`config.mk`:
```
export PLATFORM = ihp-sg13g2
export DESIGN_NAME = univ_shift_reg
export DESIGN_NICKNAME = d
export VERILOG_FILES = /design/src/rtl/univ_shift_reg_pkg.sv /design/src/rtl/univ_shift_reg_shift_step.sv /design/src/rtl/univ_shift_reg.sv
export SDC_FILE = /design/constraint.sdc
export NUM_CORES = 1
export LEC_CHECK = 0
export BUFFER_PORTS_ARGS = -buffer_cell sg13g2_buf_2
export CORE_ASPECT_RATIO = 0.75
export CORE_MARGIN = 22
export CORE_UTILIZATION = 55
export CTS_CLUSTER_DIAMETER = 200
export CTS_CLUSTER_SIZE = 5
export DETAILED_ROUTE_END_ITERATION = 8
export GPL_TIMING_DRIVEN = 1
export PLACE_DENSITY = 0.84
export SLEW_MARGIN = 20
export SYNTH_ARGS = -nofsm -noshare
export SYNTH_HDL_FRONTEND = slang
export SYNTH_HIERARCHICAL = 1
export SYNTH_SLANG_ARGS = --single-unit
```
`constraint.sdc`:
```
create_clock -name clk -period 1.4 [get_ports clk]
set_input_delay 0.35 -clock clk [delete_from_list [all_inputs] [get_ports clk]]
set_output_delay 0.35 -clock clk [all_outputs]
set_load 0.03 [all_outputs]
```
`src/rtl/univ_shift_reg_pkg.sv`:
```
// Shared types for the universal shift register: operation codes, FSM states
// and a helper that classifies the multi-cycle operations.
package univ_shift_reg_pkg;

   localparam logic [2:0] OPC_NOP  = 3'd0;
   localparam logic [2:0] OPC_LOAD = 3'd1;
   localparam logic [2:0] OPC_SHL  = 3'd2;
   localparam logic [2:0] OPC_SHR  = 3'd3;
   localparam logic [2:0] OPC_ROL  = 3'd4;
   localparam logic [2:0] OPC_ROR  = 3'd5;
   localparam logic [2:0] OPC_ASR  = 3'd6;
   localparam logic [2:0] OPC_RSVD = 3'd7;

   typedef enum logic [2:0] {
      OP_NOP  = OPC_NOP,
      OP_LOAD = OPC_LOAD,
      OP_SHL  = OPC_SHL,
      OP_SHR  = OPC_SHR,
      OP_ROL  = OPC_ROL,
      OP_ROR  = OPC_ROR,
      OP_ASR  = OPC_ASR,
      OP_RSVD = OPC_RSVD
   } shift_op_e;

   typedef enum logic {
      IDLE  = 1'b0,
      SHIFT = 1'b1
   } state_e;

   // True for the operations that step the register one bit per cycle.
   function automatic logic is_shift_op(input shift_op_e op);
      return (op == OP_SHL) || (op == OP_SHR) || (op == OP_ROL) ||
             (op == OP_ROR) || (op == OP_ASR);
   endfunction

endpackage

```
`src/rtl/univ_shift_reg_shift_step.sv`:
```
// Combinational single-bit step of the shift register: produces the next
// register value and the bit that leaves the register for the given op.
module shift_step
   import univ_shift_reg_pkg::*;
#(
   parameter int WIDTH = 16
) (
   input  shift_op_e        op,
   input  logic [WIDTH-1:0] q,
   input  logic             ser_in,
   output logic [WIDTH-1:0] q_next,
   output logic             bit_out
);

   // One-bit move in the direction the op selects.
   always_comb begin
      // NOTE: every output gets a default before the case so no latch is inferred.
      q_next  = q;
      bit_out = 1'b0;
      case (op)
         OP_SHL: begin
            q_next  = {q[WIDTH-2:0], ser_in};
            bit_out = q[WIDTH-1];
         end
         OP_SHR: begin
            q_next  = {ser_in, q[WIDTH-1:1]};
            bit_out = q[0];
         end
         OP_ROL: begin
            q_next  = {q[WIDTH-2:0], q[WIDTH-1]};
            bit_out = q[WIDTH-1];
         end
         OP_ROR: begin
            q_next  = {q[0], q[WIDTH-1:1]};
            bit_out = q[0];
         end
         OP_ASR: begin
            q_next  = {q[WIDTH-1], q[WIDTH-1:1]};
            bit_out = q[0];
         end
         default: ;
      endcase
   end

endmodule

```
`src/rtl/univ_shift_reg.sv`:
```
// Universal shift register: parallel load, shift, rotate and arithmetic
// shift-right by a multi-bit amount, one bit per cycle, behind a valid/ready
// command handshake. Optional abort of a running shift is enabled by defining
// UNIV_SHIFT_REG_ABORT_EN.
module univ_shift_reg
   import univ_shift_reg_pkg::*;
#(
   parameter int  WIDTH = 16,
   localparam int AMT_W = $clog2(WIDTH + 1)
) (
   input  logic             clk,
   input  logic             rst,
   input  logic             cmd_valid,
   output logic             cmd_ready,
   input  logic [2:0]       cmd_op,
   input  logic [AMT_W-1:0] cmd_amt,
   input  logic [WIDTH-1:0] load_data,
   input  logic             ser_in,
   output logic [WIDTH-1:0] q_out,
   output logic             ser_out,
   output logic             busy,
   output logic             done
`ifdef UNIV_SHIFT_REG_ABORT_EN
   ,
   input  logic             abort,
   output logic             aborted
`endif
);

   state_e           state_q;
   shift_op_e        op_q;
   logic [WIDTH-1:0] q_q;
   logic             ser_q;
   logic             done_q;
   logic [AMT_W-1:0] cnt_q;
`ifdef UNIV_SHIFT_REG_ABORT_EN
   logic             aborted_q;
`endif

   shift_op_e        cmd_op_e;
   logic             accept;
   logic [AMT_W-1:0] amt_clamped;
   logic [WIDTH-1:0] q_step;
   logic             bit_step;

   assign cmd_op_e  = shift_op_e'(cmd_op);
   assign cmd_ready = (state_q == IDLE);
   assign accept    = cmd_valid && cmd_ready;

   // Amounts beyond the register width behave as a full-width shift.
   always_comb begin
      amt_clamped = cmd_amt;
      if (cmd_amt > AMT_W'(WIDTH)) amt_clamped = AMT_W'(WIDTH);
   end

   shift_step #(.WIDTH(WIDTH)) u_step (
      .op      (op_q),
      .q       (q_q),
      .ser_in  (ser_in),
      .q_next  (q_step),
      .bit_out (bit_step)
   );

   // Command FSM and datapath: accept in IDLE, step once per cycle in SHIFT.
   always_ff @(posedge clk) begin
      // NOTE: synchronous reset inside the clocked block; all state uses <= so
      // every register sees the values from before this edge.
      if (rst) begin
         state_q   <= IDLE;
         op_q      <= OP_NOP;
         q_q       <= '0;
         ser_q     <= 1'b0;
         done_q    <= 1'b0;
         cnt_q     <= '0;
`ifdef UNIV_SHIFT_REG_ABORT_EN
         aborted_q <= 1'b0;
`endif
      end else begin
         done_q    <= 1'b0;
`ifdef UNIV_SHIFT_REG_ABORT_EN
         aborted_q <= 1'b0;
`endif
         case (state_q)
            IDLE: begin
               if (accept) begin
                  if (is_shift_op(cmd_op_e) && (cmd_amt != '0)) begin
                     op_q    <= cmd_op_e;
                     cnt_q   <= amt_clamped;
                     state_q <= SHIFT;
                  end else begin
                     // LOAD, NOP, reserved and zero-length shifts finish at once.
                     if (cmd_op_e == OP_LOAD) q_q <= load_data;
                     done_q <= 1'b1;
                  end
               end
            end
            SHIFT: begin
`ifdef UNIV_SHIFT_REG_ABORT_EN
               if (abort) begin
                  state_q   <= IDLE;
                  cnt_q     <= '0;
                  aborted_q <= 1'b1;
               end else
`endif
               begin
                  q_q   <= q_step;
                  ser_q <= bit_step;
                  cnt_q <= cnt_q - AMT_W'(1);
                  if (cnt_q == AMT_W'(1)) begin
                     state_q <= IDLE;
                     done_q  <= 1'b1;
                  end
               end
            end
            default: state_q <= IDLE;
         endcase
      end
   end

   assign q_out   = q_q;
   assign ser_out = ser_q;
   assign busy    = (state_q == SHIFT);
   assign done    = done_q;
`ifdef UNIV_SHIFT_REG_ABORT_EN
   assign aborted = aborted_q;
`endif

endmodule

```
Word level (Yosys, flattened, before mapping)
Index checks and enable logic that the tools add are counted.
{ "totals": {"rom_bits": 0, "latchBits": 0, "ramBits": 0, "output_inout_bits": 20, "memories": 0, "reg_bits": 27, "word_cells": 60, "input_bits": 28} }
{ "classes": {"reduce_logical": 13, "shifts": 0, "div_mod_pow": 0, "order_cmp": 1, "bitwise": 1, "mux": 18, "addsub": 1, "n_eq_ne": 19, "n_mul": 0} }
{ "ops": {"columns": ["operator", "count"], "rows": [
  ["16-bit one-hot mux with 5 select lines", 1],
  ["16-bit 2-to-1 mux", 3],
  ["16-bit one-hot mux with 2 select lines", 1],
  ["3-bit == test (second input constant)", 6],
  ["5-bit 2-to-1 mux", 3],
  ["3-bit by 2-bit == test with 1-bit output (second input constant)", 4],
  ["5-bit one-hot mux with 2 select lines", 1],
  ["1-bit 2-to-1 mux", 6],
  ["2-bit by 1-bit != test with 1-bit output (second input constant)", 3],
  ["6-bit by 1-bit != test with 1-bit output (second input constant)", 1],
  ["1-bit one-hot mux with 2 select lines", 3],
  ["5-bit by 1-bit == test with 1-bit output (second input constant)", 1],
  ["5-bit > comparator (second input constant)", 1],
  ["5-bit by 1-bit != test with 1-bit output (second input constant)", 1],
  ["5-bit AND reduction", 1],
  ["5-bit nonzero test", 1],
  ["5-bit by 1-bit subtractor with 5-bit output (second input constant)", 1],
  ["1-bit logical OR", 4],
  ["2-bit != test (second input constant)", 2],
  ["4-bit AND reduction", 1],
  ["3-bit by 1-bit == test with 1-bit output (second input constant)", 1],
  ["3-bit AND reduction", 1],
  ["3-bit OR reduction", 1],
  ["1-bit logical AND", 2],
  ["other kinds (3)", 3]
]} }

Logic depth before layout (Yosys ltp)
Gate-level depths: netlist of run 1.
{ "depth": {"ltp_word": 9, "mapped_depth": 10, "ltp_nobuf": 7} }

By module
Netlist of run 1, hierarchy kept.
{ "by_module_without_submodules": {"columns": ["mod", "n_inst", "area_per_inst_um2", "cells_per_inst"], "rows": [
  ["univ_shift_reg", 1, 2821.4, 172],
  ["shift_step", 1, 1002.7, 92]
]} }

Least setup slack after synthesis of run 1
OpenSTA, ideal clock, no wires.
{ "synth_path": {"path_type": "reg-to-reg", "start": "register op_q[2]", "end": "register q_q[6] (netlist: q_out[6])", "arrival_time_ns": 0.979, "n_path_buf": 2, "setup_ns": 0.130, "path_slack_ns": 0.291, "synth_period_minus_slack_ns": 1.109, "path_stages_with_launch": 9, "cell_sequence": "dfrbpq_1 -> buf_16 -> xor2_1 -> buf_8 -> a22oi_1 -> nand2_1 -> mux2_1 -> nor2_1 -> nor3_1"} }
{ "synth_via": {"elab_chain_cells": 3, "word_cells_on_any_way": 9, "classes_between": "6 x eq/ne; 2 x mux; 1 x reduce/logical"} }
{ "synth_lines": {"columns": ["element", "line_no", "text"], "rows": [
  ["start: declaration", "univ_shift_reg.sv:31", "shift_op_e op_q;"],
  ["start signal: assignment", "univ_shift_reg.sv:87", "op_q <= cmd_op_e;"],
  ["3-bit == test or 3-bit by 2-bit == test with 1-bit output (tied branches)", "univ_shift_reg_shift_step.sv:20", "case (op)"],
  ["16-bit one-hot mux with 5 select lines (*)", "univ_shift_reg_shift_step.sv:20", null],
  ["net q_step[6]", "univ_shift_reg.sv:43", "logic [WIDTH-1:0] q_step;"],
  ["16-bit one-hot mux with 2 select lines (*)", "univ_shift_reg.sv:83", "case (state_q)"],
  ["end signal: assignment", "univ_shift_reg.sv:92", "if (cmd_op_e == OP_LOAD) q_q <= load_data;"],
  ["end signal: assignment", "univ_shift_reg.sv:106", "q_q <= q_step;"],
  ["end: declaration", "univ_shift_reg.sv:32", "logic [WIDTH-1:0] q_q;"]
]} }
The timed path passes the listed nets; every way through them passes the cells marked *.
A chain may end at the register's enable or synchronous reset.

Worst setup path in the final report of run 1
{ "layout_path": {"start": "register op_q[0]", "end": "register q_q[12] (netlist: q_out[12])"} }
The elaborated chain is that of the path after synthesis.

==> results of run 1 <==
per-layer routing:
| metal | GRT usage (%) | vias to the layer above |
|---|---|---|
| Metal5 | 0 | - |
| Metal2 | 18.0 | 906 |
| Metal3 | 10.9 | 54 |
| Metal1 | - | 1082 |
| Metal4 | 0 | 0 |
power by group through the flow:
stage	Sequential, mW	Combinational [mW]	Clock (mW)
6_report	1.21	0.511	0.310
5_1_grt	1.22	0.559	0.341
4_1_cts	1.21	0.508	0.313
3_5_place_dp	1.22	0.505	0
3_3_place_gp	1.22	0.489	0
2_1_floorplan	1.25	0.336	0
final cells by class:
cell class | count | area [um2]
clock buffer | 5 | 72.6
sequential | 27 | 1320
multi-input combinational | 205 | 2140
inverter | 10 | 59.9
fill | 333 | 2060
tie | 27 | 196
clock inverter | 1 | 5.44
timing repair buffer | 75 | 682
cell families (layout without fill, tap and decap cells):
logic type	after synthesis	in the layout	synth area share [%]
AO/OA/AOI/OAI	46	46	13.2
other	1	27	0.190
multiplexers	30	30	14.2
flip-flops	27	27	34.6
buffers and inverters	31	91	9.35
XOR/XNOR	2	2	0.759
AND/OR/NAND/NOR	127	127	27.7
sequential cells by signal (all words and copies together) (netlist names):
register and flops:
ser_out 1, op_q 3, busy 1, done 1
q_out 16, cnt_q 5
worst max-delay path: cells and delay by family, from the launching register on:
family                 cells  cell delay, ns
AO/OA/AOI/OAI              1            0.21
buffers and inverters      1            0.19
AND/OR/NAND/NOR            5            0.36
multiplexers               1            0.09
flip-flops                 1            0.28
synthesized netlist by cell type:
cell	count
mux2_1	30
tiehi	1
buf_8	5
a21oi_2	2
and3_1	4
nand3b_1	1
nand4_1	2
buf_16	1
buf_2	6
nand3_1	6
buf_1	7
nor2b_1	6
nor4_2	1
a21oi_1	8
o21ai_1	8
nand2b_1	3
dfrbpq_1	27
inv_1	9
buf_4	2
nor3_1	18
a22oi_1	18
or2_1	1
or4_1	1
nand2_1	36
a221oi_1	4
inv_4	1
nor2_1	40
nor4_1	3
xor2_1	2
and2_1	5
a21o_1	6
through the flow:
step                      power, mW  instances  hold slack, ns  area [um2]  utilization [%]
after global placement         1.71        344           0.296        4400             67.3
final                          2.03        350           0.339        4480             68.5
after floorplan                1.58        290           0.298        4010                -
after global routing           2.12        350           0.329        4480             68.5
after CTS                      2.03        350           0.330        4480             68.5
after detailed placement       1.73        344           0.314        4400             67.3
worst max path at each step:
| stage | startpoint | end | cells after the start |
|---|---|---|---|
| 4_1_cts | op_q[2] | q_out[12] | 7 |
| 6_report | op_q[0] | q_out[12] | 8 |
| 3_3_place_gp | cmd_amt[0] | cnt_q[1] | 6 |
| 2_1_floorplan | op_q[2] | q_out[6] | 8 |
| 5_1_grt | op_q[2] | q_out[9] | 7 |
| 3_5_place_dp | cmd_amt[0] | cnt_q[0] | 6 |
==> reports/results.tsv, run 1 <==
stage	metric	value	unit
drt	routed.top_layer	Metal4	
cells_and_area	final_cell_mix	buf_2, nor2_1, nand2_1	
worst_hold_path	min_path_type	input pin to flip-flop	
sta	skew	0.00799	ns
clock_tree	clkTransAtPathRegs	0.05	ns
setup_path	slowest_delay	0.28	ns
drt	wl	8.23	mm
setup_path	regToRegSetupSlack	0.14	ns
worst_hold_path	whs_path_depth	2	
sta	fin_crit_sh	90.2	%
grt	grt_start_max_net_pins	9	
floorplanning	die_w	140	um
power	swShare	25.9	%
sta	tns	0	ns
drt	wl_metal2	4.43	mm
setup_path	crit_fanout	8	
floorplanning	nWellTaps	0	
setup_path	critPathLaunchType	flip-flop	
grt	grt_pass1_vias	2098	
sta	finalWorstSetupSlack	0.137	ns
logic_synthesis	syn_avg_cell_area	14.5	um2
sta	maxSlewHeadroom	82.8	%
clock_tree	clock_sinks	27	
setup_path	crit_required	1.46	ns
sta	hold_viol_final	0	
clock_tree	cts_made_buffers	5	
sta	rsz0062_at_grt	false	
setup_path	end_kind	flip-flop	
place	dp_hpwl	6.43	mm
power	switchingPower	0.525	mW
sta	fmax	792	MHz
sta	slew_violations	0	
setup_path	ff2ff_path_depth	8	
setup_path	cp_slowest_cell	dfrbpq_1	
drt	wire_per_inst	23.5	um
logic_synthesis	syn-cell-area	3820	um2
power	ir_drop	4490	uV
clock_tree	clockBufferDepth	2	
drt	antenna_left	0	
clock_tree	clk_latency	0.20	ns
logic_synthesis	yosys.area.top_type	dfrbpq_1	
outcome	outcome	finished, final reports clean	
worst_hold_path	hold_path_end	op_q[1]	
drt	metal3_length	3.57	mm
sta	drv_fanout	0	
worst_hold_path	hold_start	rst	
power	p_int	1.50	mW
floorplanning	dieArea	16300	um2
clock_tree	cts_tree	done	
grt	grt_pass1_wl	13.5	mm
drt	first_iter_violations	115	
floorplanning	top_level_ports	48	
logic_synthesis	synth_warnings	4	
drt	viasPerCell	5.83	
grt	antenna_found_initial	0	
logic_synthesis	synthTopCellsByArea	dfrbpq_1, mux2_1, nor2_1, nand2_1, a22oi_1	
grt	grt_util_all_layers	7.01	%
cells_and_area	drive_gt1_share	18.0	%
clock_tree	clockRootBuffer	buf_4	
logic_synthesis	ys_types	31	
power	power_density	453	nW/um2
drt	drtPass1Iterations	4	
setup_path	rr_endpoint	q_out[12]	
floorplanning	num_rows	18	
power	power_frac_seq	59.5	%
setup_path	r2r_start	op_q[0]	
floorplanning	design.core.area	6530	um2
place	place_ws	0.0893	ns
floorplanning	initial_core_util	58.6	%
setup_path	worstSetupPathType	flip-flop to flip-flop	
setup_path	cp.arrival	1.32	ns
cells_and_area	final_common_cell	buf_2	
drt	metal4_length	225	um
clock_tree	hold_buffers	0	
clock_tree	ctsResizeCount	0	
setup_path	crit_top_cell	nand2_1	
run	maxCapViolCount	0	
logic_synthesis	synthCells	264	
cells_and_area	nNetsFinal	379	
setup_path	crit_chain	nand3_1 -> o21ai_1 -> buf_8 -> nand2_1 -> nand2_1 -> mux2_1 -> nor2_1 -> nor3_1	
place	globalplace.congestion	0.515	
power	clockPowerShare	15.3	%
logic_synthesis	synth.top_cell.area_share	34.6	%
logic_synthesis	ys_ff_latch	27	
place	io_buffer_count	47	
drt	drc_errors	0	
sta	finalSetupViolCount	0	
grt	overflow	0	
sta	tightestPinTransition	0.430	ns
power	combPwrFrac	25.2	%
cells_and_area	syn_to_final_growth	17.0	%
drt	vias	2042	
logic_synthesis	ys_seq_area_share	34.6	%
cells_and_area	diodes	0	
sta	min_period	1.26	ns
clock_tree	cts_max_level	2	
clock_tree	cts_setup_buffers	0	
floorplanning	die_h	116	um
power	leakagePower	151	nW
Note: power is estimated with default switching activity, not from simulation.
==> run 2: changes to the inputs <==
==> constraint.sdc (replaced) <==
create_clock -name clk -period 1.4 [get_ports clk]
set_input_delay 0.35 -clock clk [delete_from_list [all_inputs] [get_ports clk]]
set_output_delay 0.35 -clock clk [all_outputs]
set_load 0.1 [all_outputs]
==> run 2 against run 1 <==
Wire length is 1.9% lower. Global-route usage is 0.19 points lower. Register-to-register slack better by 0.06 ns. Critical endpoint is now q_out[9]. Clock skew is 0.0024 ns lower. Highest routed layer unchanged. Flip-flop and latch count stayed put. Critical path depth stayed put. Combinational power is 25% higher. Sequential share of layout area is 0.10 points higher. Via count is 0.54% lower.
==> reports/results.tsv, run 2 (same netlist as run 1, synthesis figures left out) <==
stage	metric	value	unit	change
cells_and_area	largest_reg_flops	16		unchanged
floorplanning	design.core.area	6530	um2	unchanged
worst_hold_path	min_path_type	flip-flop to flip-flop		
sta	drv_fanout	0		unchanged
clock_tree	cts_setup_buffers	0		unchanged
setup_path	worstSetupPathType	flip-flop to flip-flop		
drt	wire_per_inst	22.8	um	-2.8%
clock_tree	clk_latency	0.20	ns	about the same
sta	fin_crit_sh	85.9	%	-4.3 points
clock_tree	hold_buffers	0		unchanged
clock_tree	clkTransAtPathRegs	0.05	ns	about the same
setup_path	regToRegSetupSlack	0.20	ns	+0.06 ns
power	clockPowerShare	14.2	%	-1.1 points
power	power	2.15	mW	+6.3%
setup_path	end_kind	flip-flop		
clock_tree	clockBufferDepth	2		unchanged
power	combPwrFrac	29.7	%	+4.5 points
clock_tree	cts_tree	done		
cells_and_area	nNetsFinal	382		+0.79%
drt	vias	2031		-0.54%
outcome	outcome	finished, final reports clean		
grt	grt_pass1_vias	2071		-1.3%
sta	slew_violations	0		unchanged
power	leakagePower	150	nW	-0.51%
drt	drtPass1Iterations	4		unchanged
drt	first_iter_violations	114		-0.87%
power	power_density	482	nW/um2	+6.5%
clock_tree	clock_sinks	27		unchanged
drt	viasPerCell	5.75		-1.4%
sta	hold_viol_final	0		unchanged
power	switchingPower	0.657	mW	+25%
cells_and_area	drive_gt1_share	17.0	%	-1.0 points
setup_path	cp.arrival	1.27	ns	-0.05 ns
setup_path	crit_chain	nor2b_1 -> and2_1 -> buf_1 -> a22oi_1 -> nand2_1 -> mux2_1 -> nor2_1 -> nor3_1		
clock_tree	cts_max_level	2		unchanged
clock_tree	ctsResizeCount	0		unchanged
power	power_frac_seq	56.1	%	-3.4 points
grt	grt_start_max_net_pins	9		unchanged
clock_tree	cts_made_buffers	5		unchanged
drt	antenna_left	0		unchanged
floorplanning	top_level_ports	48		unchanged
sta	rsz0062_at_grt	false		
sta	finalSetupViolCount	0		unchanged
grt	grt_util_all_layers	6.82	%	-0.19 points
floorplanning	die_w	140	um	unchanged
cells_and_area	final_common_cell	buf_2		
grt	overflow	0		unchanged
floorplanning	num_rows	18		unchanged
drt	wl	8.07	mm	-1.9%
drt	drc_errors	0		unchanged
setup_path	cp_slowest_cell	dfrbpq_1		
setup_path	critPathLaunchType	flip-flop		
cells_and_area	syn_to_final_growth	16.8	%	
sta	tns	0	ns	unchanged
run	maxCapViolCount	0		unchanged
place	io_buffer_count	47		unchanged
power	ir_drop	5790	uV	+29%
sta	tightestPinTransition	0.261	ns	-0.169 ns
cells_and_area	diodes	0		unchanged
sta	skew	0.00555	ns	-0.00245 ns
floorplanning	die_h	116	um	unchanged
floorplanning	nWellTaps	0		unchanged
place	dp_hpwl	6.47	mm	+0.48%
sta	fmax	832	MHz	+5.1%
sta	min_period	1.20	ns	-0.0608 ns
floorplanning	initial_core_util	58.6	%	unchanged
setup_path	slowest_delay	0.24	ns	-0.04 ns
floorplanning	dieArea	16300	um2	unchanged
setup_path	crit_required	1.47	ns	about the same
grt	grt_pass1_wl	13.0	mm	-3.8%
power	p_int	1.50	mW	-0.35%
setup_path	crit_fanout	8		unchanged
place	globalplace.congestion	0.515		about the same
clock_tree	clockRootBuffer	buf_4		
sta	maxSlewHeadroom	89.6	%	+6.7 points
power	swShare	30.5	%	+4.6 points
cells_and_area	final_cell_mix	buf_2, nor2_1, nand2_1		
grt	antenna_found_initial	0		unchanged
[run 2: cell types whose count changed in the layout (fill, tap and decap cells not counted), sizes merged]
cell  previous run  this run
buf             80        83
[run 2: worst max-delay path, delay by kind of cell, from the launching register on]
kind | cells | cell delay [ns]
buffers and inverters | 1 | 0.18
DFF | 1 | 0.24
muxes | 1 | 0.10
and+or+nand+nor | 5 | 0.44
AOI/OAI and AO/OA | 1 | 0.12
[run 2: per-stage QoR]
stage	hold slack, ns	utilization (%)	setup WS, ns	cells	area, um2
3_3_place_gp	0.295	67.2	0.107	347	4390
4_1_cts	0.325	68.4	0.196	353	4470
6_report	0.316	68.4	0.198	353	4470
2_1_floorplan	0.298	-	0.127	290	4020
5_1_grt	0.347	68.4	0.0433	353	4470
3_5_place_dp	0.311	67.2	0.101	347	4390
[run 2: cell type report]
cell class / count / area, um2
tie: 27 / 196
multi-input combinational: 205 / 2140
clock buffer: 5 / 72.6
fill: 344 / 2060
inverter: 10 / 59.9
timing repair buffer: 78 / 671
clock inverter: 1 / 5.44
sequential: 27 / 1320
[run 2: worst paths after layout]
path | cells past startpoint | end | start
max | 8 | q_out[9] | op_q[2]
max reg2reg | 8 | q_out[9] | op_q[2]
min reg2reg | 2 | ser_out | ser_out
min | 2 | ser_out | ser_out
[run 2: power by group through the flow]
| stage | Clock (mW) | Combinational [mW] | Sequential, mW |
|---|---|---|---|
| after global placement | 0 | 0.623 | 1.22 |
| after detailed placement | 0 | 0.636 | 1.22 |
| final | 0.306 | 0.641 | 1.21 |
| after CTS | 0.307 | 0.638 | 1.21 |
| after global routing | 0.335 | 0.686 | 1.22 |
| after floorplan | 0 | 0.345 | 1.38 |
[run 2: routing by layer]
metal | up-vias | wire, um | track usage (%) | part of all wire (%)
Metal2 | 906 | 4400 | 17.1 | 55
Metal1 | 1087 | - | - | -
Metal4 | 0 | 106 | 0 | 1.3
Metal5 | - | 0 | 0 | 0
Metal3 | 38 | 3560 | 10.9 | 44
==> run 3: changes to the inputs <==
--- a/config.mk
+++ b/config.mk
@@ -13,6 +13,7 @@
 export CTS_CLUSTER_SIZE = 5
 export DETAILED_ROUTE_END_ITERATION = 8
 export GPL_TIMING_DRIVEN = 1
+export MAX_ROUTING_LAYER = Metal4
 export PLACE_DENSITY = 0.84
 export SLEW_MARGIN = 20
 export SYNTH_ARGS = -nofsm -noshare
==> run 3 against run 2 <==
Sequential share of layout area unchanged. Combinational power about the same. Sequential power barely moved. Total power shrank 0.14%. Die area unchanged. Maximum frequency about the same. Global-route usage rose by 2.7 points. Via count barely moved. Clock power barely moved. Non-clock buffer count did not move. Largest cell class unchanged.
==> reports/results.tsv, run 3 (same netlist as run 1, synthesis figures left out) <==
stage	metric	value	unit	change
clock_tree	clockBufferDepth	2		unchanged
sta	maxSlewHeadroom	89.5	%	about the same
drt	viasPerCell	5.76		about the same
setup_path	critPathLaunchType	flip-flop		
cells_and_area	diodes	0		unchanged
grt	grt_pass1_vias	2096		+1.2%
drt	wire_per_inst	22.8	um	-0.16%
clock_tree	ctsResizeCount	0		unchanged
setup_path	crit_required	1.47	ns	about the same
setup_path	cp.arrival	1.27	ns	about the same
grt	grt_pass1_wl	13.0	mm	+0.22%
clock_tree	clkTransAtPathRegs	0.05	ns	about the same
cells_and_area	syn_to_final_growth	16.8	%	unchanged
cells_and_area	nNetsFinal	382		unchanged
power	power_density	482	nW/um2	-0.14%
floorplanning	initial_core_util	58.6	%	unchanged
setup_path	regToRegSetupSlack	0.20	ns	about the same
cells_and_area	num-fill-cells	344		unchanged
drt	vias	2032		+0.049%
drt	antenna_left	0		unchanged
floorplanning	dieArea	16300	um2	unchanged
cells_and_area	final_common_cell	buf_2		
clock_tree	clock_sinks	27		unchanged
clock_tree	cts_tree	done		
clock_tree	cts_max_level	2		unchanged
clock_tree	cts_setup_buffers	0		unchanged
run	maxCapViolCount	0		unchanged
place	globalplace.congestion	0.639		+24%
floorplanning	num_rows	18		unchanged
drt	first_iter_violations	117		+2.6%
setup_path	end_kind	flip-flop		
floorplanning	design.core.area	6530	um2	unchanged
floorplanning	die_h	116	um	unchanged
grt	grt_util_all_layers	9.49	%	+2.7 points
clock_tree	clk_latency	0.20	ns	about the same
sta	tns	0	ns	unchanged
power	leakagePower	150	nW	unchanged
floorplanning	top_level_ports	48		unchanged
sta	skew	0.00525	ns	-0.000293 ns
sta	rsz0062_at_grt	false		
grt	grt_start_max_net_pins	9		unchanged
grt	overflow	0		unchanged
sta	fmax	832	MHz	about the same
place	io_buffer_count	47		unchanged
clock_tree	cts_made_buffers	5		unchanged
cells_and_area	fin_util	68.4	%	unchanged
drt	wl	8.05	mm	-0.16%
cells_and_area	largest_reg_flops	16		unchanged
clock_tree	hold_buffers	0		unchanged
sta	fin_crit_sh	85.8	%	about the same
clock_tree	clockRootBuffer	buf_4		
sta	drv_fanout	0		unchanged
floorplanning	die_w	140	um	unchanged
grt	antenna_found_initial	0		unchanged
worst_hold_path	min_path_type	flip-flop to flip-flop		
floorplanning	nWellTaps	0		unchanged
power	ir_drop	5770	uV	-0.43%
cells_and_area	drive_gt1_share	17.0	%	unchanged
sta	hold_viol_final	0		unchanged
setup_path	worstSetupPathType	flip-flop to flip-flop		
setup_path	crit_fanout	8		unchanged
drt	drtPass1Iterations	4		unchanged
sta	tightestPinTransition	0.262	ns	+0.00123 ns
drt	drc_errors	0		unchanged
cells_and_area	final_cell_mix	buf_2, nor2_1, nand2_1		
sta	slew_violations	0		unchanged
sta	finalSetupViolCount	0		unchanged
place	dp_hpwl	6.47	mm	unchanged
sta	min_period	1.20	ns	-0.000107 ns
outcome	outcome	finished, final reports clean		
-- run 3: cell counts in the layout (fill, tap and decap cells not counted) --
No cell type changed its count.
-- run 3: layout make-up --
cell class	instances	area [um2]	area share [%]
Inverter	10	59.9	1.34
Sequential cell	27	1320	29.7
Timing Repair Buffer	78	671	15.0
Multi-Input combinational cell	205	2140	47.8
Clock inverter	1	5.44	0.122
Tie cell	27	196	4.39
Clock buffer	5	72.6	1.62
-- run 3: power by group --
| part | internal [mW] | switching (mW) | total, mW |
|---|---|---|---|
| sequential | 1.14 | 0.0697 | 1.21 |
| combinational | 0.225 | 0.415 | 0.640 |
| clock | 0.135 | 0.169 | 0.304 |
-- run 3: final timing paths --
path | startpoint | cells after the start | to
max | op_q[2] | 8 | q_out[11]
min reg2reg | ser_out | 2 | ser_out
max reg2reg | op_q[2] | 8 | q_out[11]
min | ser_out | 2 | ser_out
-- run 3: critical path, stage by stage, from the launching register on --
cell      delay (ns)
dfrbpq_1        0.24
nor2b_1         0.14
and2_1          0.12
buf_1           0.18
a22oi_1         0.11
nand2_1         0.06
mux2_1          0.10
nor2_1          0.04
nor3_1          0.08
-- run 3: routing by layer --
layer | vias up | track usage [%] | wire length, um | share of wire [%]
Metal5 | - | - | 0 | 0
Metal4 | 0 | 0 | 93 | 1.2
Metal3 | 30 | 10.9 | 3530 | 44
Metal2 | 913 | 17.2 | 4430 | 55
Metal1 | 1089 | - | - | -
-- run 3: metrics by stage --
step,setup slack (ns),total power [mW],area (um2),hold WS (ns),cells
after floorplan,0.127,1.72,4020,0.298,290
after global placement,0.107,1.84,4390,0.295,347
after detailed placement,0.101,1.86,4390,0.311,347
after CTS,0.196,2.15,4470,0.325,353
after global routing,0.0433,2.24,4470,0.347,353
final,0.198,2.15,4470,0.319,353
